$ cat src/rtl/thoth_pkg.sv
// Shared write-back widths and the request payload used by the execute and load stages.
package thoth_pkg;

   localparam int unsigned XLEN      = 32;
   localparam int unsigned REG_IDX_W = 5;
   localparam int unsigned NREGS     = 2 ** REG_IDX_W;

   typedef struct packed {
      logic [REG_IDX_W-1:0] idx;
      logic [XLEN-1:0]      data;
   } wb_req_t;

endpackage : thoth_pkg

$ cat src/rtl/wb_hold_slot.sv
// One-entry holding register for a write-back requester, with ready logic and x0 filter.
module wb_hold_slot #(
   parameter int unsigned XLEN      = thoth_pkg::XLEN,
   parameter int unsigned REG_IDX_W = thoth_pkg::REG_IDX_W
) (
   input  logic                 clk_i,
   input  logic                 reset_ni,
   input  logic                 valid_i,
   input  logic [REG_IDX_W-1:0] idx_i,
   input  logic [XLEN-1:0]      data_i,
   input  logic                 grant_i,
   output logic                 ready_c,
   output logic                 fill_c,
   output logic                 full_o,
   output logic [REG_IDX_W-1:0] idx_o,
   output logic [XLEN-1:0]      data_o
);

   logic                 full_q;
   logic [REG_IDX_W-1:0] idx_q;
   logic [XLEN-1:0]      data_q;

   // Writes to x0 are accepted but never occupy the entry.
   always_comb begin
      ready_c = !full_q || grant_i;
      fill_c  = valid_i && ready_c && (idx_i != '0);
   end

   always_ff @(posedge clk_i or negedge reset_ni) begin
      if (!reset_ni) begin
         full_q <= 1'b0;
         idx_q  <= '0;
         data_q <= '0;
      end else if (fill_c) begin
         full_q <= 1'b1;
         idx_q  <= idx_i;
         data_q <= data_i;
      end else if (grant_i) begin
         full_q <= 1'b0;
      end
   end

   assign full_o = full_q;
   assign idx_o  = idx_q;
   assign data_o = data_q;

endmodule : wb_hold_slot

$ cat src/rtl/regfile_wb_arbiter.sv
// Oldest-first arbiter between execute and load write-backs onto the single regfile write port.
module regfile_wb_arbiter #(
   parameter int unsigned XLEN      = thoth_pkg::XLEN,
   parameter int unsigned REG_IDX_W = thoth_pkg::REG_IDX_W,
   localparam int unsigned NREGS    = 2 ** REG_IDX_W
) (
   input  logic                 clk_i,
   input  logic                 reset_ni,
   input  logic                 ex_valid_i,
   output logic                 ex_ready_o,
   input  logic [REG_IDX_W-1:0] ex_rd_idx_i,
   input  logic [XLEN-1:0]      ex_rd_data_i,
   input  logic                 ld_valid_i,
   output logic                 ld_ready_o,
   input  logic [REG_IDX_W-1:0] ld_rd_idx_i,
   input  logic [XLEN-1:0]      ld_rd_data_i,
   output logic                 rf_wen_o,
   output logic [REG_IDX_W-1:0] rf_rd_idx_o,
   output logic [XLEN-1:0]      rf_rd_data_o,
   output logic [NREGS-1:0]     pend_mask_o
);

   logic                 ex_full, ld_full;
   logic                 ex_fill_c, ld_fill_c;
   logic                 ex_grant_c, ld_grant_c;
   logic [REG_IDX_W-1:0] ex_idx, ld_idx;
   logic [XLEN-1:0]      ex_data, ld_data;
   logic                 age_q;
   logic                 wen_q;
   logic [REG_IDX_W-1:0] out_idx_q;
   logic [XLEN-1:0]      out_data_q;
   logic [NREGS-1:0]     pend_mask_c;

   wb_hold_slot #(
      .XLEN      (XLEN),
      .REG_IDX_W (REG_IDX_W)
   ) u_ex_slot (
      .clk_i    (clk_i),
      .reset_ni (reset_ni),
      .valid_i  (ex_valid_i),
      .idx_i    (ex_rd_idx_i),
      .data_i   (ex_rd_data_i),
      .grant_i  (ex_grant_c),
      .ready_c  (ex_ready_o),
      .fill_c   (ex_fill_c),
      .full_o   (ex_full),
      .idx_o    (ex_idx),
      .data_o   (ex_data)
   );

   wb_hold_slot #(
      .XLEN      (XLEN),
      .REG_IDX_W (REG_IDX_W)
   ) u_ld_slot (
      .clk_i    (clk_i),
      .reset_ni (reset_ni),
      .valid_i  (ld_valid_i),
      .idx_i    (ld_rd_idx_i),
      .data_i   (ld_rd_data_i),
      .grant_i  (ld_grant_c),
      .ready_c  (ld_ready_o),
      .fill_c   (ld_fill_c),
      .full_o   (ld_full),
      .idx_o    (ld_idx),
      .data_o   (ld_data)
   );

   // age_q set means the held ex entry predates the held ld entry.
   always_comb begin
      ex_grant_c = ex_full && (!ld_full || age_q);
      ld_grant_c = ld_full && (!ex_full || !age_q);
   end

   // A fresh entry is younger than anything still held; same-edge fills leave ld older.
   always_ff @(posedge clk_i or negedge reset_ni) begin
      if (!reset_ni) begin
         age_q <= 1'b0;
      end else if (ex_fill_c) begin
         age_q <= 1'b0;
      end else if (ld_fill_c) begin
         age_q <= ex_full && !ex_grant_c;
      end
   end

   // Output register feeding the regfile write port; index/data hold when idle.
   always_ff @(posedge clk_i or negedge reset_ni) begin
      if (!reset_ni) begin
         wen_q      <= 1'b0;
         out_idx_q  <= '0;
         out_data_q <= '0;
      end else if (ld_grant_c) begin
         wen_q      <= 1'b1;
         out_idx_q  <= ld_idx;
         out_data_q <= ld_data;
      end else if (ex_grant_c) begin
         wen_q      <= 1'b1;
         out_idx_q  <= ex_idx;
         out_data_q <= ex_data;
      end else begin
         wen_q      <= 1'b0;
      end
   end

   always_comb begin
      pend_mask_c = '0;
      if (ex_full) pend_mask_c = pend_mask_c | (NREGS'(1) << ex_idx);
      if (ld_full) pend_mask_c = pend_mask_c | (NREGS'(1) << ld_idx);
      if (wen_q)   pend_mask_c = pend_mask_c | (NREGS'(1) << out_idx_q);
      pend_mask_c[0] = 1'b0;
   end

   assign rf_wen_o     = wen_q;
   assign rf_rd_idx_o  = out_idx_q;
   assign rf_rd_data_o = out_data_q;
   assign pend_mask_o  = pend_mask_c;

endmodule : regfile_wb_arbiter

$ cat config.mk
export PLATFORM = ihp-sg13g2
export DESIGN_NAME = regfile_wb_arbiter
export DESIGN_NICKNAME = d
export VERILOG_FILES = /design/src/rtl/thoth_pkg.sv /design/src/rtl/wb_hold_slot.sv /design/src/rtl/regfile_wb_arbiter.sv
export SDC_FILE = /design/constraint.sdc
export NUM_CORES = 1
export LEC_CHECK = 0
export BUFFER_PORTS_ARGS = -buffer_cell sg13g2_buf_2
export CORE_AREA = 18 18 162 165
export DETAILED_ROUTE_END_ITERATION = 8
export DIE_AREA = 0 0 180 183
export PLACE_DENSITY = 0.88
export SLEW_MARGIN = 30
export SYNTH_ARGS = -nofsm -noshare
export SYNTH_HDL_FRONTEND = slang
export SYNTH_HIERARCHICAL = 1
export SYNTH_SLANG_ARGS = --single-unit
$ cat constraint.sdc
create_clock -name clk_i -period 1.8 [get_ports clk_i]
set_clock_uncertainty 0.1 [all_clocks]
set_input_delay 0.27 -clock clk_i [delete_from_list [all_inputs] [get_ports clk_i]]
set_output_delay 0.27 -clock clk_i [all_outputs]
set_load 0.05 [all_outputs]
# Word-level counts from Yosys, hierarchy flattened
# Cells that the tools add are included.
dict set report classes {
  bitwise 2
  mux 15
  shift 3
  div 0
  eq_ne 0
  n_mul 0
  add_sub_neg 0
  reduce_logical 21
  n_lt_le_gt_ge 0
}
# operator n
set ops {}
lappend ops {{32-bit 2-to-1 mux} 5}
lappend ops {{1-bit by 5-bit left shift with 32-bit output (first input constant)} 3}
lappend ops {{32-bit OR} 2}
lappend ops {{5-bit 2-to-1 mux} 2}
lappend ops {{5-bit nonzero test} 2}
lappend ops {{1-bit 2-to-1 mux} 8}
lappend ops {{2-bit nonzero test} 4}
lappend ops {{1-bit logical AND} 7}
lappend ops {{1-bit logical NOT} 4}
lappend ops {{1-bit logical OR} 4}
dict set report totals {
  mem_bits_rw 0
  word_cells 51
  reg_bits 115
  latch_bits 0
  n_memories 0
  out_inout_bits 72
  mem_bits_ro 0
}

# Longest topological paths before layout
# Gate-level depths: netlist (run 1).
dict set report depth {
  ltp_word 8
  depth_mapped 11
}

# Modules after synthesis
# Netlist (run 1), hierarchy kept.
# mod cells_per_inst instances area_each_um2 seq_area_each_um2
set by_module_without_submodules {}
lappend by_module_without_submodules {regfile_wb_arbiter 442 1 5722.6 1910.6}
lappend by_module_without_submodules {wb_hold_slot 97 2 2705.3 1861.6}

# Worst setup path after synthesis (run 1)
# OpenSTA, ideal clock, no wires.
dict set report synth_path {
  path_type {reg2reg}
  startpoint {register u_ld_slot.full_q (netlist: u_ld_slot/full_o)}
  endpoint {register u_ld_slot.data_q[15] (netlist: u_ld_slot/data_o[15])}
  period_less_slack_ns 1.525
  path_slack_ns 0.275
  stages_incl_launch_ff 11
  arrival_time_ns 1.303
  n_path_buf 5
  required_time_ns 1.578
  setup_time_ns 0.122
  path_cell_list {dfrbpq_1 > buf_8 > buf_4 > buf_2 > inv_1 > a21oi_1 > inv_1 > a221oi_1 > buf_2 > buf_8 > mux2_1}
}
dict set report synth_between {
  elab_chain_len 4
}
# element line
set synth_lines {}
lappend synth_lines {{start, declared} wb_hold_slot.sv:19} ;# logic full_q;
lappend synth_lines {{start signal, assigned} wb_hold_slot.sv:31} ;# full_q <= 1'b0;
lappend synth_lines {{start signal, assigned} wb_hold_slot.sv:35} ;# full_q <= 1'b1;
lappend synth_lines {{start signal, assigned} wb_hold_slot.sv:39} ;# full_q <= 1'b0;
lappend synth_lines {{1-bit logical AND} regfile_wb_arbiter.sv:71} ;# ld_grant_c = ld_full && (!ex_full || !age_q);
lappend synth_lines {{named net ld_grant_c} regfile_wb_arbiter.sv:25} ;# logic ex_grant_c, ld_grant_c;
lappend synth_lines {{1-bit logical OR} wb_hold_slot.sv:25} ;# ready_c = !full_q || grant_i;
lappend synth_lines {{1-bit logical AND (2 in series)} wb_hold_slot.sv:26} ;# fill_c = valid_i && ready_c && (idx_i != '0);
lappend synth_lines {{end signal, assigned} wb_hold_slot.sv:37} ;# data_q <= data_i;
lappend synth_lines {{end, declared} wb_hold_slot.sv:21} ;# logic [XLEN-1:0] data_q;
# The timed path passes the listed nets, and every way through them passes these cells.
# A chain may end at the register's enable or synchronous reset.

# Worst setup path in the final report (run 1)
dict set report layout_path {
  startpoint {register out_idx_q[2] (netlist: rf_rd_idx_o[2])}
  endpoint {output pend_mask_o[6]}
}
dict set report layout_between {
  elab_chain_len 3
}
# element line
set layout_lines {}
lappend layout_lines {{start, declared} regfile_wb_arbiter.sv:30} ;# logic [REG_IDX_W-1:0] out_idx_q;
lappend layout_lines {{start signal, assigned} regfile_wb_arbiter.sv:93} ;# out_idx_q <= ld_idx;
lappend layout_lines {{start signal, assigned} regfile_wb_arbiter.sv:97} ;# out_idx_q <= ex_idx;
lappend layout_lines {{1-bit by 5-bit left shift with 32-bit output} regfile_wb_arbiter.sv:108} ;# if (wen_q) pend_mask_c = pend_mask_c | (NREGS'(1) << out_idx_q);
lappend layout_lines {{32-bit OR} regfile_wb_arbiter.sv:108}
lappend layout_lines {{32-bit 2-to-1 mux} regfile_wb_arbiter.sv:108}
lappend layout_lines {{end, declared} regfile_wb_arbiter.sv:20} ;# output logic [NREGS-1:0] pend_mask_o
# No other way between the ends.

==> out/metrics.yaml, run 1 <==
status:
  status: "complete, but fails checks"
  violations: "fanout limit"
clocking:
  numCtsBuffers: 49
  clock_latency_ns: 0.37
  clk_pin_slew_ns: 0.02
  cts_tree: "built"
  h-tree-depth: 5
  clock_path_buffers: 3
  cts.sinks: 115
  root_buffer: "buf_8"
worst_setup_path:
  reg2reg_depth: 7
  cp_max_fo: 7
  cp_data_arrival_time_ns: 1.36
  crit_chain: "buf_1, nand3b_1, nor3_1, or3_1, buf_4"
  critPathMaxStageDelay_ns: 0.24
  r2r_end: "u_ex_slot/data_o[27]"
  crit_slowest_cell: "dfrbpq_1"
  reg2reg_from: "u_ex_slot/full_o"
  rrSetupSlack_ns: 0.09
  worstSetupEndpointType: "output pin"
  cp.required_ns: 1.43
  crit_type: "flop to output pin"
  crit_path_start_kind: "flop"
synth:
  synth_warnings: 5
  netlist_instances: 636
  syn-cell-area_mm2: 0.0111
  synth_cell_type_count: 25
  synth_nets: 714
  avgSynthCellArea_um2: 17.5
  seq_area_frac_synth: 0.506
  synth_seq_cells: 115
cells_and_area:
  final_nets: 1017
  utilization: 0.748
  area_growth_pct: 38.5
  fin_cells: 950
  post_route_cells_drive_above_1_share: 0.256
  final_common_cell: "buf_2"
  layout_common_cells: "buf_2, dfrbpq_1, nor2_1"
  n_antenna_cell: 0
routing:
  drt_iter0_drc: 604
  wl_metal2_um: 15700
  ant_nets: 0
  post-route-drc-count: 0
  totalWireLength_um: 29600
  wl_metal4_um: 2460
  avgViaCountPerCell: 6.57
  wl_metal3_um: 11400
  wl_per_cell_um: 31.2
  num_vias: 6243
  drtPass1Iterations: 7
placement:
  placed_cells: 807
  port_buffers: 148
  dp_hpwl_um: 20100
  place_congestion: 0.576
hold_path:
  holdPathEnd: "u_ld_slot/data_o[24]"
  whs_path_depth: 2
  min_from: "ld_rd_data_i[24]"
  hold_path.class: "input port to flop"
floorplanning:
  fp.dieArea_mm2: 0.0329
  rows: 38
  tap_cells: 0
  start_util: 0.540
  io_pins: 150
  dieHeight_um: 183
  coreArea_mm2: 0.0206
  fp.dieW_um: 180
pwr:
  peakVddDrop_mv: 14.9
  power_w: 0.0142
  leakage_nw: 482
  p_per_area_mw_per_mm2: 922
sta:
  finalMaxSlewViolations: 0
  fin_crit_ns: 1.73
  tightest_slew_ns: 0.267
  fmax_mhz: 577
  hold_viol: 0
  drv_fanout: 1
  setup_viol: 0
  relSlewSlack: 0.893
  fin_crit_sh: 0.963
global_routing:
  grt_pass1_wl_um: 44300
  grt_overflow: 0
  grt_max_degree: 17
  grt_pass1_vias: 6042
  grtUsageTotal: 0.118
  antenna_found_initial: 0
flow_run:
  drv_cap: 0
[power breakdown]
part | switching (W) | internal [W]
combinational | 0.00303 | 0.00187
sequential | 0.000540 | 0.00505
clock | 0.00107 | 0.00265
[metrics by stage]
step                      hold WS [ns]  TNS (ns)  setup WS, ns  instance area [µm²]
after floorplan                  0.174         0         0.275                11100
after global placement           0.187         0         0.284                12500
after detailed placement         0.193         0         0.140                12500
after CTS                     0.000931         0       0.00915                15100
after global routing          -0.00255   -0.0243       -0.0112                15400
final                           0.0141         0        0.0657                15400
[synthesized netlist by cell type (all sizes together)]
library cell	instances	area share
nand2b	47	0.038
nand2	1	0.00065
or3	31	0.035
nor2	73	0.048
nand3	17	0.014
inv	55	0.027
buf	59	0.057
nand3b	15	0.017
or2	3	0.0024
a21oi	4	0.0033
nor4	9	0.0088
tielo	1	0.00065
mux2	65	0.11
o21ai	46	0.037
a221oi	39	0.051
dfrbpq	115	0.51
a21o	2	0.0023
nor3	50	0.042
nor2b	4	0.0036
[worst max-delay path, delay by kind of cell (launching register included)]
kind                   cells  cell delay [ns]
and+or+nand+nor            3             0.46
DFF                        1             0.24
buffers and inverters      2             0.31
[per-layer routing]
layer | track usage | vias to the layer above | part of all wire
Metal1 | - | 2919 | -
Metal2 | 0.333 | 2914 | 0.53
Metal3 | 0.154 | 402 | 0.39
Metal4 | 0.00867 | 8 | 0.083
Metal5 | 0 | - | 0.00098
[logic make-up after synthesis]
family / Yosys count / synth area share
multiplexers: 65 / 0.106
flip-flops: 115 / 0.506
AO/OA/AOI/OAI: 91 / 0.0939
AND/OR/NAND/NOR: 250 / 0.210
buffers and inverters: 114 / 0.0834
other: 1 / 0.000652
[what timing repair did]
action / CTS / global route
gates resized for setup: 5 / 31
hold buffers: 57 / 8
endpoints found under the hold margin: 56 / 8
setup buffers: 9 / 7
setup endpoints to repair: 18 / 35
pin swaps: 3 / 3
[flip-flops by register name (all words and copies together) (netlist names), 5 cells and up]
name              flops
rf_rd_idx_o           5
u_ex_slot/data_o     32
u_ex_slot/idx_o       5
u_ld_slot/idx_o       5
u_ld_slot/data_o     32
rf_rd_data_o         32
[how the worst max path moves through the flow]
stage | from | to | slack, ns | cells past startpoint
after floorplan | u_ld_slot/full_o | u_ld_slot/data_o[15] | 0.28 | 10
after global placement | age_q | u_ld_slot/data_o[17] | 0.28 | 7
after detailed placement | u_ex_slot/full_o | u_ex_slot/data_o[16] | 0.14 | 7
after CTS | u_ld_slot/full_o | pend_mask_o[2] | 0.009 | 6
after global routing | u_ex_slot/idx_o[0] | pend_mask_o[3] | -0.01 | 6
final | rf_rd_idx_o[2] | pend_mask_o[6] | 0.07 | 5
[area by class of cell]
| class | count | area [µm²] |
|---|---|---|
| timing repair buffer | 311 | 3290 |
| clock inverter | 13 | 70.8 |
| clock buffer | 49 | 1500 |
| multi-input combinational | 406 | 4600 |
| sequential | 115 | 5640 |
| fill | 811 | 5200 |
| tie | 1 | 7.26 |
| inverter | 55 | 299 |
(Power assumes the default switching activity.)
==> inputs of run 2 (changes only) <==
Settings changed: CORE_AREA 18 18 162 165 to 24 24 168 171, DIE_AREA 0 0 180 183 to 0 0 192 195, SLEW_MARGIN 30 to default.
==> run 2 against run 1 <==
The run still ends with fanout limit unresolved. Core utilization decreased by 0.43 points. Via count decreased by 0.86%. Non-clock buffer count increased by 6. Largest power group unchanged. Highest routed layer unchanged.
==> out/metrics.yaml, run 2 (synthesized netlist as in run 1, its figures left out) <==
flow_run:
  drv_cap: 0  # unchanged
floorplanning:
  rows: 38  # unchanged
  tap_cells: 0  # unchanged
  coreArea_mm2: 0.0207  # +0.33%
  start_util: 0.538  # -0.00180
  fp.dieW_um: 192  # +6.7%
  io_pins: 150  # unchanged
  dieHeight_um: 195  # +6.6%
  fp.dieArea_mm2: 0.0374  # +14%
global_routing:
  antenna_found_initial: 0  # unchanged
  grt_pass1_wl_um: 43500  # -2.0%
  grtUsageTotal: 0.102  # -0.0156
  grt_overflow: 0  # unchanged
  grt_pass1_vias: 5939  # -1.7%
  grt_max_degree: 17  # unchanged
cells_and_area:
  final_common_cell: "buf_2"
  n_antenna_cell: 0  # unchanged
  final_nets: 1023  # +0.59%
  post_route_cells_drive_above_1_share: 0.244  # -0.0121
  regArea_mm2: 0.00564  # unchanged
  area_growth_pct: 38.1
  n_fill_cell: 812  # +0.12%
  multiInputGateArea_mm2: 0.00457  # -0.71%
  layout_common_cells: "buf_2, dfrbpq_1, buf_1"
worst_setup_path:
  cp_data_arrival_time_ns: 1.36  # about the same
  crit_type: "flop to output pin"
  path_buf_inv: 2  # unchanged
  worstSetupEndpointType: "output pin"
  crit_path_start_kind: "flop"
  cp_max_fo: 8  # +1
  critPathMaxStageDelay_ns: 0.22  # -0.02 ns
  cp_top_family: "simple AND/OR/NAND/NOR gates"
  crit_chain: "buf_1, nand3b_1, nor3_1, or3_1, buf_2"
  crit_slowest_cell: "nand3b_1"
  cp.required_ns: 1.43  # about the same
clocking:
  clock_latency_ns: 0.36  # about the same
  clock_path_buffers: 3  # unchanged
  clk_pin_slew_ns: 0.02  # about the same
  root_buffer: "buf_8"
  numCtsBuffers: 49  # unchanged
  cts.sinks: 115  # unchanged
  h-tree-depth: 5  # unchanged
  cts_tree: "built"
pwr:
  p_per_area_mw_per_mm2: 918  # -0.43%
  peakVddDrop_mv: 13.1  # -12%
  leakage_nw: 486  # +0.75%
hold_path:
  hold_path.class: "input port to flop"
sta:
  fin_crit_sh: 0.958  # -0.00515
  fmax_mhz: 580  # +0.54%
  hold_viol: 0  # unchanged
  fin_ws_ns: 0.0750  # +0.00927 ns
  tns_ns: 0  # unchanged
  tightest_slew_ns: 0.257  # -0.0105 ns
  setup_viol: 0  # unchanged
  fin_crit_ns: 1.73  # -0.00927 ns
  relSlewSlack: 0.898  # +0.00419
  drv_fanout: 1  # unchanged
  finalMaxSlewViolations: 0  # unchanged
  rsz0062_at_grt: "true"
placement:
  dp_hpwl_um: 19700  # -2.1%
  place_congestion: 0.584  # +1.2%
  port_buffers: 148  # unchanged
  pre_cts_slack_ns: 0.215  # +0.0755 ns
routing:
  num_vias: 6189  # -0.86%
  ant_nets: 0  # unchanged
  totalWireLength_um: 29500  # -0.55%
  avgViaCountPerCell: 6.47  # -1.5%
  drtPass1Iterations: 5  # -2
  wl_per_cell_um: 30.8  # -1.2%
  drt_iter0_drc: 473  # -22%
  post-route-drc-count: 0  # unchanged
status:
  violations: "fanout limit"
  status: "complete, but fails checks"
-- run 2: cell count changes in the layout (fill, tap and decap cells not counted), sizes merged --
cell         before  now
buf             295  298
dlygate4sd3      65   68
-- run 2: path summary, 6_finish.rpt --
kind / start / endpoint / slack [ns] / cells past startpoint
max in group asynchronous: reset_ni / u_ex_slot/data_o[6] / 0.90 / 4
max reg2reg: u_ex_slot/full_o / u_ex_slot/data_o[15] / 0.18 / 7
min reg2reg: u_ex_slot/data_o[22] / rf_rd_data_o[22] / 0.21 / 2
max: rf_rd_idx_o[0] / pend_mask_o[5] / 0.07 / 5
min in group asynchronous: reset_ni / u_ld_slot/data_o[25] / 0.07 / 1
min: ex_rd_data_i[16] / u_ex_slot/data_o[16] / 0.02 / 2
-- run 2: area by class of cell --
type	count	share of cell area
Sequential cell	115	0.366
Tie cell	1	0.000472
Inverter	55	0.0196
Clock inverter	13	0.00460
Clock buffer	49	0.0978
Multi-Input combinational cell	406	0.297
Timing Repair Buffer	317	0.214
-- run 2: timing repair --
action / 4_1_cts / 5_1_grt
hold endpoints to repair: 59 / 9
endpoints found under the setup margin: 8 / 27
resized for setup: 1 / 18
pin swaps: 1 / 6
gates cloned: 0 / 0
hold buffers: 59 / 9
setup buffers: 1 / 14
-- run 2: routing by layer --
metal,GRT usage,up-vias,routed length [µm]
Metal4,0.00304,2,2170
Metal2,0.276,2893,15600
Metal3,0.143,361,11700
Metal5,0,-,4
Metal1,-,2933,-
-- run 2: stage by stage --
stage	hold WS [ns]	instance area (µm²)	total power, W	instances	utilization
floorplan	0.174	11100	0.00880	636	-
global placement	0.189	12500	0.00991	812	0.605
detailed placement	0.194	12500	0.0100	812	0.605
CTS	0.000397	15100	0.0139	934	0.728
global route	0.00107	15400	0.0147	956	0.744
finish	0.0193	15400	0.0141	956	0.744
-- run 2: power breakdown --
group / switching (W) / internal [W]
sequential: 0.000541 / 0.00505
clock: 0.00108 / 0.00265
combinational: 0.00298 / 0.00182
total: 0.00460 / 0.00951
==> inputs of run 3 (changes only) <==
Settings changed: PLACE_DENSITY 0.88 to 0.81.
==> run 3 against run 2 <==
Cell count unchanged. Worst hold slack worse by 0.0013 ns. The run still ends with fanout limit unresolved. Highest routed layer unchanged. Largest cell class unchanged. Sequential power about the same. Core utilization up 0.16 points.
==> out/metrics.yaml, run 3 (synthesized netlist as in run 1, its figures left out) <==
worst_setup_path:
  critPathMaxStageDelay_ns: 0.20  # -0.02 ns
  path_buf_inv: 2  # unchanged
  cp_top_family: "simple AND/OR/NAND/NOR gates"
  cp_max_fo: 7  # -1
  crit_slowest_cell: "dfrbpq_1"
  crit_chain: "buf_1, nand2b_1, nor4_1, or3_1, buf_2"
  crit_type: "flop to output pin"
  cp.required_ns: 1.43  # about the same
  cp_data_arrival_time_ns: 1.36  # about the same
  crit_path_start_kind: "flop"
  worstSetupEndpointType: "output pin"
floorplanning:
  coreArea_mm2: 0.0207  # unchanged
  tap_cells: 0  # unchanged
  start_util: 0.538  # unchanged
  rows: 38  # unchanged
  fp.dieArea_mm2: 0.0374  # unchanged
  io_pins: 150  # unchanged
  dieHeight_um: 195  # unchanged
  fp.dieW_um: 192  # unchanged
cells_and_area:
  layout_common_cells: "buf_2, dfrbpq_1, buf_1"
  post_route_cells_drive_above_1_share: 0.250  # +0.00628
  n_antenna_cell: 0  # unchanged
  final_common_cell: "buf_2"
  fin_cells: 956  # unchanged
  final_nets: 1023  # unchanged
  area_growth_pct: 38.4
placement:
  dp_hpwl_um: 21000  # +6.8%
  placed_cells: 810  # -0.25%
  pre_cts_slack_ns: 0.190  # -0.0259 ns
  place_congestion: 0.583  # about the same
  port_buffers: 148  # unchanged
sta:
  relSlewSlack: 0.899  # +0.00120
  setup_viol: 0  # unchanged
  timing.hold.ws_ns: 0.0180  # -0.00131 ns
  finalMaxSlewViolations: 0  # unchanged
  fin_ws_ns: 0.0746  # -0.000365 ns
  tns_ns: 0  # unchanged
  fmax_mhz: 580  # about the same
  fin_crit_sh: 0.959  # about the same
  tightest_slew_ns: 0.254  # -0.00300 ns
  fin_crit_ns: 1.73  # +0.000365 ns
  hold_viol: 0  # unchanged
  drv_fanout: 1  # unchanged
clocking:
  cts.sinks: 115  # unchanged
  h-tree-depth: 5  # unchanged
  clock_path_buffers: 3  # unchanged
  cts_tree: "built"
  clock_latency_ns: 0.36  # about the same
  clk_pin_slew_ns: 0.02  # about the same
  numCtsBuffers: 49  # unchanged
  root_buffer: "buf_8"
global_routing:
  grt_overflow: 0  # unchanged
  grtUsageTotal: 0.104  # +0.00148
  grt_max_degree: 17  # unchanged
  grt_pass1_wl_um: 44000  # +1.3%
  top_usage_layer: "Metal2"
  grt_pass1_vias: 6041  # +1.7%
  grt_use_metal2: 0.277  # +0.00105
  use_metal3: 0.143  # +0.000186
  grt_util_metal4: 0.00843  # +0.00539
  antenna_found_initial: 0  # unchanged
hold_path:
  hold_path.class: "input port to flop"
pwr:
  peakVddDrop_mv: 9.69  # -26%
  p_per_area_mw_per_mm2: 917  # about the same
  leakage_nw: 485  # about the same
  power_w: 0.0141  # +0.13%
routing:
  drtPass1Iterations: 5  # unchanged
  post-route-drc-count: 0  # unchanged
  totalWireLength_um: 29700  # +0.82%
  avgViaCountPerCell: 6.47  # -0.13%
  num_vias: 6181  # -0.13%
  drt_iter0_drc: 636  # +34%
  wl_per_cell_um: 31.1  # +0.82%
  ant_nets: 0  # unchanged
status:
  violations: "fanout limit"
  status: "complete, but fails checks"
flow_run:
  drv_cap: 0  # unchanged
[run 3: final timing paths]
path,startpoint,to,slack [ns],depth (start not counted)
worst max-delay path,u_ex_slot/idx_o[1],pend_mask_o[2],0.07,5
worst min-delay path,ex_rd_data_i[23],u_ex_slot/data_o[23],0.02,2
worst max register to register,u_ld_slot/full_o,rf_rd_data_o[20],0.16,7
worst min register to register,u_ex_slot/data_o[21],rf_rd_data_o[21],0.20,2
max in group asynchronous,reset_ni,rf_wen_o,0.97,3
min in group asynchronous,reset_ni,u_ex_slot/data_o[21],0.07,1
[run 3: per-layer routing]
metal   up-vias  routed length [µm]
Metal5        -                  23
Metal4        6                2220
Metal3      343               11700
Metal2     2899               15700
Metal1     2933                   -
[run 3: metrics by stage]
step,instance area (µm²),utilization
after floorplan,11100,-
after global placement,12500,0.604
after detailed placement,12500,0.604
after CTS,15100,0.731
after global routing,15400,0.745
final,15400,0.745
[run 3: layout make-up]
| cell class | count | area [µm²] |
|---|---|---|
| Sequential cell | 115 | 5640 |
| Fill cell | 805 | 5270 |
| Tie cell | 1 | 7.26 |
| Clock inverter | 13 | 70.8 |
| Multi-Input combinational cell | 406 | 4590 |
| Clock buffer | 49 | 1500 |
| Timing Repair Buffer | 317 | 3300 |
| Inverter | 55 | 301 |
[run 3: power by group]
part / internal [W] / switching (W)
Sequential: 0.00505 / 0.000536
Combinational: 0.00185 / 0.00302
Clock: 0.00265 / 0.00104
Total: 0.00955 / 0.00459
[run 3: repair_timing]
action,CTS,global route
endpoints found under the setup margin,16,28
gates resized for setup,2,21
hold buffers,61,2
setup buffers,4,17
pin swaps,2,11
endpoints found under the hold margin,61,2
[run 3: worst reg2reg max path: stages (launching register included)]
cell,delay (ns)
dfrbpq_1,0.24
nor2b_2,0.17
nor2_2,0.06
buf_1,0.14
buf_1,0.16
buf_1,0.17
buf_1,0.19
a221oi_1,0.25
